File: config.mk
export PLATFORM = ihp-sg13g2
export DESIGN_NAME = instr_loader
export DESIGN_NICKNAME = d
export VERILOG_FILES = /design/src/rtl/mips_pkg.sv /design/src/rtl/instr_fmt.sv /design/src/rtl/instr_loader.sv
export SDC_FILE = /design/constraint.sdc
export NUM_CORES = 1
export LEC_CHECK = 0
export BUFFER_PORTS_ARGS = -buffer_cell sg13g2_buf_2
export CAP_MARGIN = 15
export CORE_ASPECT_RATIO = 0.7
export CORE_MARGIN = 22
export CORE_UTILIZATION = 44
export CTS_CLUSTER_DIAMETER = 100
export DETAILED_ROUTE_END_ITERATION = 12
export HOLD_SLACK_MARGIN = 0.02
export PLACE_DENSITY = 0.84
export SYNTH_ARGS = -nofsm -noshare
export SYNTH_HDL_FRONTEND = slang
export SYNTH_HIERARCHICAL = 1
export SYNTH_SLANG_ARGS = --single-unit
File: constraint.sdc
create_clock -name clk -period 1.4 [get_ports clk]
set_input_delay 0.21 -clock clk [delete_from_list [all_inputs] [get_ports clk]]
set_output_delay 0.21 -clock clk [all_outputs]
set_load 0.1 [all_outputs]
File: src/rtl/mips_pkg.sv
// mips_pkg: MIPS opcode constants shared with the main control decoder,
// loader instruction-class codes and loader FSM states.
package mips_pkg;
  localparam logic [5:0] OP_RTYPE = 6'b000000;
  localparam logic [5:0] OP_LW    = 6'b100011;
  localparam logic [5:0] OP_SW    = 6'b101011;
  localparam logic [5:0] OP_BEQ   = 6'b000100;
  typedef enum logic [1:0] {CLS_R = 2'b00, CLS_LW = 2'b01, CLS_SW = 2'b10, CLS_BEQ = 2'b11} cls_t;
  typedef enum logic [1:0] {ST_IDLE, ST_LOAD, ST_DONE} state_t;
endpackage

File: src/rtl/instr_fmt.sv
// instr_fmt: packs an instruction class and its fields into a 32-bit MIPS word.
module instr_fmt import mips_pkg::*; (
  input  logic [1:0]  cls,
  input  logic [4:0]  rs,
  input  logic [4:0]  rt,
  input  logic [4:0]  rd,
  input  logic [5:0]  funct,
  input  logic [15:0] imm,
  output logic [31:0] word
);
  logic [5:0] op;
  always_comb begin
    op = cls == CLS_R ? OP_RTYPE : cls == CLS_LW ? OP_LW : cls == CLS_SW ? OP_SW : OP_BEQ;
    word = cls == CLS_R ? {op, rs, rt, rd, 5'b00000, funct} : {op, rs, rt, imm};
  end
endmodule

File: src/rtl/instr_loader.sv
// instr_loader: accepts prog_len instruction bundles after a start request and
// writes each encoded word to consecutive instruction-memory addresses.
module instr_loader import mips_pkg::*; #(
  parameter logic [31:0] BASE_ADDR = 32'h0000_0000,
  parameter int          LEN_W     = 8
) (
  input  logic             clk,
  input  logic             rst_n,
  input  logic             start,
  input  logic [LEN_W-1:0] prog_len,
  input  logic             in_valid,
  output logic             in_ready,
  input  logic [1:0]       in_class,
  input  logic [4:0]       in_rs,
  input  logic [4:0]       in_rt,
  input  logic [4:0]       in_rd,
  input  logic [5:0]       in_funct,
  input  logic [15:0]      in_imm,
  output logic             imem_we,
  output logic [31:0]      imem_addr,
  output logic [31:0]      imem_wdata,
  output logic             busy,
  output logic             done
);
  state_t state;
  logic [LEN_W-1:0] idx;
  logic [LEN_W-1:0] len;
  logic [31:0] word;
  logic acc;
  assign in_ready = state == ST_LOAD;
  assign busy = state == ST_LOAD;
  assign done = state == ST_DONE;
  assign acc = in_valid && in_ready;
  instr_fmt u_fmt (
    .cls   (in_class),
    .rs    (in_rs),
    .rt    (in_rt),
    .rd    (in_rd),
    .funct (in_funct),
    .imm   (in_imm),
    .word  (word)
  );
  // The last acceptance moves to DONE so its write lands in the done cycle.
  always_ff @(posedge clk or negedge rst_n) begin
    if (!rst_n) begin
      state <= ST_IDLE;
      idx <= '0;
      len <= '0;
      imem_we <= 1'b0;
      imem_addr <= '0;
      imem_wdata <= '0;
    end else begin
      imem_we <= acc;
      if (acc) begin
        imem_addr <= BASE_ADDR + (32'(idx) << 2);
        imem_wdata <= word;
        idx <= idx + LEN_W'(1);
      end
      case (state)
        ST_IDLE: if (start) begin
          len <= prog_len;
          idx <= '0;
          state <= prog_len == '0 ? ST_DONE : ST_LOAD;
        end
        ST_LOAD: if (acc && idx == len - LEN_W'(1)) state <= ST_DONE;
        default: state <= ST_IDLE;
      endcase
    end
  end
endmodule

Yosys cells after proc, flatten, opt, wreduce, memory -nomap -nowiden
Index checks and enable logic that the tools add are counted.

storage, ports and cells
  register bits = 59
  input port bits = 51
  output and inout bits = 68
  logic and storage cells = 33

operators by class
  add/sub/neg operators = 2
  eq/ne operators = 7
  multiplexer cells = 11
  reductions and logical operators = 7

operator list
  operator                                                               count
  8-bit 2-to-1 mux                                                       3
  6-bit 2-to-1 mux                                                       3
  16-bit 2-to-1 mux                                                      1
  8-bit by 1-bit adder with 8-bit output, second input constant          1
  8-bit equality test                                                    1
  8-bit zero test                                                        1
  8-bit by 1-bit subtractor with 8-bit output, second input constant     1
  2-bit 2-to-1 mux                                                       3
  2-bit by 1-bit equality test with 1-bit output, second input constant  2
  2-bit equality test, second input constant                             2
  2-bit zero test                                                        2
  2-bit one-hot mux with 2 select lines                                  1
  2-bit AND reduction                                                    2
  1-bit logical AND                                                      2
  2-bit by 1-bit != test with 1-bit output, second input constant        1
  2-bit != test, second input constant                                   1

Longest topological paths before layout
Gate-level depths: netlist (run 1).

  word-level depth = 5
  gate-level depth with buffers = 7
  depth with buffers taken out = 6

Cells and area by module
Netlist (run 1), hierarchy kept.

modules (own cells, without submodules)
  module        times used  cells an instance  area each (sq um)  sequential area each (sq um)
  instr_loader  1           209                4712.0             2890.3
  instr_fmt     1           35                 424.6              0.0

Worst setup path before layout (run 1)
Ideal clock, no wire load.

  path type = register -> output
  start = register state[1]
  end = output in_ready
  arrival = 1011 ps
  required time = 1190 ps
  setup slack = 179 ps
  stages on the path, launching flop included = 4
  buffers on the path = 1
  cells stage by stage = dfrbpq_1 > nand2b_1 > inv_1 > buf_1

between the ends
  word-level cells in the longest chain between the ends = 1

ends and longest elaborated chain
  item                                            RTL line            RTL
  from (decl)                                     instr_loader.sv:25  state_t state;
  from (signal assigned)                          instr_loader.sv:63  state <= prog_len == '0 ? ST_DONE : ST_LOAD;
  2-bit by 1-bit equality test with 1-bit output  -
  to (decl)                                       instr_loader.sv:12  output logic in_ready,

Every way passes these cells.

Final worst setup path (run 1)
  start = register len[0]
  end = register state[1]

between the ends
  word-level cells in the longest chain between the ends = 5

ends and longest elaborated chain
  item                                                       RTL line            RTL
  from (decl)                                                instr_loader.sv:27  logic [LEN_W-1:0] len;
  from (signal assigned)                                     instr_loader.sv:61  len <= prog_len;
  8-bit by 1-bit subtractor with 8-bit output                instr_loader.sv:65  ST_LOAD: if (acc && idx == len - LEN_W'(1)) state <= ST_DONE;
  8-bit equality test                                        instr_loader.sv:65
  1-bit logical AND                                          instr_loader.sv:65
  2-bit by 1-bit != test with 1-bit output (no source line)  -
  2-bit AND reduction (no source line)                       -

Every way passes these cells.
A chain may end at the register's enable or synchronous reset.

==> results of run 1 <==
final timing paths:
path                       slack [ns]                     start                          to
setup / recovery                 0.21        len[0]$_DFFE_PN0P_        state[1]$_DFFE_PN0P_
hold / removal                   0.05               prog_len[6]          len[6]$_DFFE_PN0P_
setup reg to reg                 0.21        len[0]$_DFFE_PN0P_        state[1]$_DFFE_PN0P_
hold reg to reg                  0.28  imem_addr[8]$_DFFE_PN0P_    imem_addr[8]$_DFFE_PN0P_
max in group asynchronous        0.85                     rst_n          len[1]$_DFFE_PN0P_
min in group asynchronous        0.13                     rst_n  imem_wdata[17]$_DFFE_PN0P_
kinds of logic after synthesis:
group / share of synthesized area [%]
XOR/XNOR: 4.52
other: 0.283
multiplexers: 20.7
AO/OA/AOI/OAI: 1.87
buffers and inverters: 7.49
flip-flops: 56.3
AND/OR/NAND/NOR: 8.87
cell type report:
cell class / count / area, sq um / share of cell area (%)
tie: 25 / 181 / 2.83
inverter: 5 / 27.2 / 0.425
sequential: 59 / 2890 / 45.1
clock inverter: 5 / 27.2 / 0.425
clock buffer: 17 / 392 / 6.12
multi-input combinational: 132 / 1850 / 28.8
timing repair buffer: 116 / 1040 / 16.2
metal layers:
layer	vias up	share of wire [%]	GRT usage [%]
Metal1	1039	-	-
Metal5	-	0.067	0
Metal3	12	48	10.6
Metal2	871	52	14.7
Metal4	2	0.46	0
through the flow:
| step | total power [mW] | worst slack (ns) |
|---|---|---|
| floorplan | 5.52 | 0.179 |
| global placement | 6.04 | 0.221 |
| detailed placement | 6.10 | 0.188 |
| CTS | 7.46 | 0.214 |
| global route | 7.68 | 0.145 |
| finish | 7.41 | 0.211 |
cells in the final DEF, fill, tap and decap left out, types with 4 or more instances in the layout:
master / count
buf_2: 96
dfrbpq_1: 59
mux2_1: 52
tielo: 25
buf_1: 18
buf_8: 17
xnor2_1: 11
inv_1: 10
nor2b_1: 10
nor2_1: 9
nand3_1: 6
nand2_1: 6
mux2_2: 6
xor2_1: 5
o21ai_1: 5
and2_1: 4
state kept, by name, indices dropped and copies added (netlist names):
name        count
idx             8
state           2
imem_wdata     32
imem_addr       8
imem_we         1
len             8
power breakdown:
part / switching [mW] / internal (mW) / total (mW)
clock network: 0.471 / 0.869 / 1.34
registers: 0.280 / 3.05 / 3.33
logic: 1.94 / 0.808 / 2.75
worst register-to-register path: stages (launching register included):
cell	delay, ns
dfrbpq_1	0.24
nor4_2	0.20
nor2b_1	0.17
xnor2_1	0.09
or4_1	0.21
a21oi_2	0.09
nand2b_1	0.08
==> reports/results.tsv, run 1 <==
stage	metric	value	unit
floorplanning	ios	119	
sta	setup_viol	0	
route	ant_nets	0	
route	routedWlPerCell	29.0	um
worst_setup_path	worstPathCellList	nor4_2 > nor2b_1 > xnor2_1 > or4_1 > a21oi_2 > nand2b_1	
clocking	clkTransAtPathRegs	0.03	ns
clocking	root_buffer	buf_4	
worst_setup_path	cp-start-kind	flop	
status	violations	max-fanout violations	
clocking	numClockSinks	59	
sta	max_freq	841	MHz
route	remaining_drc_errors	0	
grt	first_global_vias	2163	
floorplanning	die_x	173	um
floorplanning	nWellTaps	0	
place	hpwl	8590	um
cells_and_area	final_nets	407	
route	via_count	1924	
clocking	htree_num_levels	4	
synthesis	synth_area	5140	sq um
grt	grt_pass1_wl	15500	um
place	port_buffers	94	
sta	fin_crit_sh	84.9	%
synthesis	ys_types	29	
grt	antenna_found_initial	0	
clocking	ctsResizeCount	0	
synthesis	syn_inst	244	
worst_setup_path	cp.depth	6	
cells_and_area	areaGrowthSynthToFinish	24.7	%
synthesis	netlist.area_leader.share	56.3	%
sta	worst_pin_slew	0.398	ns
sta	drv_fanout	1	
cells_and_area	post-route-util	57.3	%
route	drt-vias-per-instance	5.36	
synthesis	seq_area_frac_synth	56.3	%
flow_run	drv_cap	0	
place	gp_congestion	0.577	
sta	finalMaxSlewViolations	0	
route	wl_metal4	48	um
worst_setup_path	slowest_delay	0.24	ns
synthesis	synth_area_leaders	dfrbpq_1 (56%), mux2_1 (18%), buf_1 (6.2%), xnor2_1 (3.1%), mux2_2 (2.3%)	
sta	finalClockSkew	0.00352	ns
worst_setup_path	crit_slowest_cell	dfrbpq_1	
cells_and_area	instances_no_fill	359	
floorplanning	initial_core_util	45.9	%
sta	layout_min_cycle_time	1.19	ns
sta	rsz0062_at_grt	false	
cells_and_area	final_cell_area	6400	sq um
min_path	worstHoldPathCells	3	
pwr	leakage	349	nW
worst_setup_path	critPathBufInv	0	
route	metal2_length	5380	um
worst_setup_path	path_class	reg2reg	
synthesis	syn_avg_cell_area	21.1	sq um
min_path	hp-class	in2reg	
worst_setup_path	reg2regPathDepth	6	
clocking	numCtsBuffers	17	
floorplanning	die_area	23300	sq um
cells_and_area	antenna-diode-count	0	
clocking	clk_latency	0.33	ns
place	placed_cells	337	
clocking	cts_setup_buffers	0	
grt	overflow	0	
synthesis	synth_top_area_cell	dfrbpq_1	
worst_setup_path	worstPathRequired	1.61	ns
cells_and_area	n_fill_cell	568	
worst_setup_path	crit_arrival	1.40	ns
clocking	clockBufferDepth	2	
worst_setup_path	crit_family	simple AND/OR/NAND/NOR gates	
worst_setup_path	cp_max_fo	6	
pwr	power.density	1160	nW/um^2
route	finalWirelength	10400	um
floorplanning	die_h	134	um
grt	grt_max_degree	17	
route	drtPass1Iterations	4	
pwr	ir_worst_vdd	0.0143	V
sta	setup_tns	0	ns
status	status	complete, but fails checks	
synthesis	synth.most_common_cell	dfrbpq_1	
route	drt_iter0_markers	50	
floorplanning	core	11200	sq um
sta	relSlewSlack	84.1	%
cells_and_area	drive_gt1_share	34.8	%
route	dr_wl_metal3	4970	um
place	dpl-instance-area	5990	sq um
grt	grtUsageTotal	6.20	%
synthesis	ys_warn_count	4	
synthesis	ys_ff_latch	59	
clocking	cts_tree	done	
worst_setup_path	cp-end-kind	flop	
floorplanning	num_rows	23	
clocking	cts_hold_buf	0	
sta	final_hold_viol_count	0	
sta	fin_hold_ws	0.0545	ns
synthesis	synth_common_cells	dfrbpq_1 (59), mux2_1 (52), buf_1 (44)	
synthesis	ys.flop_type	dfrbpq_1	
No activity file was read; power rests on OpenSTA's default activity.
==> run 2: changes to the inputs <==
Clock period 1.4 ns to 1.1 ns, I/O delays scaled along.
==> run 2 against run 1 <==
Net effect:
- the run still ends with max-fanout violations unresolved
- sequential power increased by 26%
- cell count increased by 6.1%
- combinational power increased by 35%
- global-route usage increased by 0.16 points
- count of clock-buffer cells in the layout unchanged
- die area unchanged
- worst setup slack got worse by 0.21 ns
- clock power increased by 27%
- final area increased by 4.8%
- critical path type unchanged
- worst hold slack got worse by 0.018 ns
- sequential cell count unchanged
- power increased by 30%
==> reports/results.tsv, run 2 (same netlist as run 1, synthesis figures left out) <==
stage	metric	value	unit
status	status	complete, but fails checks	
status	violations	max-fanout violations	
pwr	leakage	330	nW
grt	grt_max_degree	17	
grt	grt_pass1_wl	15900	um
floorplanning	num_rows	23	
place	port_buffers	94	
place	post-place-ws	-0.0296	ns
pwr	p_comb_share	38.6	%
route	remaining_drc_errors	0	
sta	max_freq	913	MHz
clocking	root_buffer	buf_4	
sta	drv_fanout	1	
pwr	switching_share	36.0	%
worst_setup_path	critPathBufInv	1	
clocking	clockBufferDepth	2	
route	via_count	1992	
floorplanning	die_area	23300	sq um
worst_setup_path	r2r_setup_slack	0.005	ns
worst_setup_path	reg2reg_to	state[1]$_DFFE_PN0P_	
place	gp_congestion	0.573	
sta	fin_crit_sh	99.6	%
floorplanning	die_h	134	um
route	routedWlPerCell	28.3	um
sta	final_hold_viol_count	0	
floorplanning	die_x	173	um
pwr	p_int	6.16	mW
cells_and_area	areaGrowthSynthToFinish	30.7	%
min_path	hold_path.startpoint	prog_len[4]	
clocking	numClockSinks	59	
cells_and_area	drive_gt1_share	37.0	%
flow_run	drv_cap	0	
worst_setup_path	worstPathCellList	buf_8 > nor4_2 > nor2b_2 > xnor2_1 > or4_1 > a21oi_2 > nand2b_1	
worst_setup_path	cp-end-kind	flop	
pwr	ir_worst_vdd	0.00961	V
worst_setup_path	cp_max_fo	2	
pwr	finalPower	9.62	mW
min_path	whs_endpoint	len[4]$_DFFE_PN0P_	
sta	worst_pin_slew	0.261	ns
worst_setup_path	crit_family	simple AND/OR/NAND/NOR gates	
sta	relSlewSlack	89.6	%
route	drtPass1Iterations	4	
route	drt-vias-per-instance	5.23	
sta	setup_viol	0	
sta	layout_min_cycle_time	1.10	ns
min_path	worstHoldPathCells	2	
cells_and_area	post-route-util	60.0	%
worst_setup_path	reg2regPathDepth	7	
worst_setup_path	cp-start-kind	flop	
floorplanning	core	11200	sq um
grt	antenna_found_initial	0	
floorplanning	initial_core_util	45.9	%
route	finalWirelength	10800	um
cells_and_area	final_cell_mix	buf_2 (99), dfrbpq_1 (55), mux2_1 (52)	
cells_and_area	regMostFlops	imem_wdata	
worst_setup_path	slowest_delay	0.20	ns
pwr	clkPwrFrac	17.7	%
cells_and_area	mostFrequentLayoutCell	buf_2	
sta	fin_hold_ws	0.0369	ns
grt	overflow	0	
cells_and_area	n_fill_cell	576	
clocking	htree_num_levels	4	
worst_setup_path	path_class	reg2reg	
place	placed_cells	351	
pwr	p_seq_share	43.7	%
worst_setup_path	reg2reg_from	len[3]$_DFFE_PN0P_	
route	ant_nets	0	
min_path	hp-class	in2reg	
clocking	clk_latency	0.33	ns
sta	fin_ws	0.00452	ns
cells_and_area	instances_no_fill	381	
pwr	p_sw	3.46	mW
sta	finalMaxSlewViolations	0	
place	hpwl	8850	um
clocking	cts_tree	done	
sta	rsz0062_at_grt	true	
worst_setup_path	worstPathRequired	1.31	ns
grt	first_global_vias	2199	
cells_and_area	largest_register_ffs	32	
sta	finalClockSkew	0.00334	ns
clocking	clkTransAtPathRegs	0.03	ns
floorplanning	ios	119	
worst_setup_path	crit_slowest_cell	or4_1	
cells_and_area	antenna-diode-count	0	
worst_setup_path	crit_arrival	1.30	ns
route	drt_iter0_markers	70	
pwr	power.density	1430	nW/um^2
floorplanning	nWellTaps	0	
clocking	numCtsBuffers	17	
cells_and_area	final_nets	429	
grt	grtUsageTotal	6.37	%
-- run 2: cell types whose count changed in the layout (fill, tap and decap cells not counted), moves of 3 or more --
cell           delta
dfrbpq_2          +4
buf_1             +8
dfrbpq_1          -4
buf_8             +4
dlygate4sd3_1     +6
buf_2             +3
-- run 2: power by group through the flow --
stage               sequential, mW  clock [mW]  combinational (mW)
floorplan                     5.73           0                1.29
finish                        4.21        1.70                3.72
detailed placement            4.22           0                3.60
global route                  4.27        1.82                3.89
global placement              4.19           0                3.57
CTS                           4.21        1.73                3.64
-- run 2: metrics by stage --
step	instance area, sq um	setup TNS [ns]
4_1_cts	6560	-0.0157
6_report	6720	0
3_5_place_dp	6110	-0.0541
2_1_floorplan	5310	0
3_3_place_gp	6100	0
5_1_grt	6720	-0.0982
-- run 2: area by class of cell --
| cell class | count | area, sq um | share of cell area [%] |
|---|---|---|---|
| sequential | 59 | 2900 | 43.2 |
| multi-input combinational | 132 | 1860 | 27.6 |
| timing repair buffer | 138 | 1330 | 19.8 |
| clock buffer | 17 | 392 | 5.84 |
| tie | 25 | 181 | 2.70 |
| inverter | 5 | 29.0 | 0.432 |
| clock inverter | 5 | 27.2 | 0.405 |
-- run 2: routing by layer --
metal / routed length [um] / part of all wire, % / GRT usage [%] / vias up
Metal5: 0 / 0 / 0 / -
Metal4: 49 / 0.45 / 0 / 0
Metal3: 5140 / 48 / 11.3 / 16
Metal2: 5600 / 52 / 14.6 / 892
Metal1: - / - / - / 1084
-- run 2: how the worst max path moves through the flow --
stage / start / to / depth (start not counted)
2_1_floorplan: state[1]$_DFFE_PN0P_ / in_ready / 3
3_3_place_gp: len[0]$_DFFE_PN0P_ / state[1]$_DFFE_PN0P_ / 6
3_5_place_dp: len[0]$_DFFE_PN0P_ / state[1]$_DFFE_PN0P_ / 6
4_1_cts: state[0]$_DFFE_PN0P_ / busy / 4
5_1_grt: len[3]$_DFFE_PN0P_ / state[1]$_DFFE_PN0P_ / 8
6_report: len[3]$_DFFE_PN0P_ / state[1]$_DFFE_PN0P_ / 7
-- run 2: repair_timing --
action / in CTS / in global routing
endpoints found under the setup margin: 4 / 21
setup buffers: 0 / 2
hold endpoints to repair: 1 / 5
resized for setup: 5 / 14
pin swaps: 0 / 3
hold buffers: 1 / 5
-- run 2: worst register-to-register path, delay by kind of cell, from the launching register on --
kind | cells | stage delay, ns
xor gates and xnor gates | 1 | 0.08
DFF | 1 | 0.19
and+or+nand+nor | 4 | 0.57
buffers and inverters | 1 | 0.08
AOI/OAI and AO/OA | 1 | 0.07
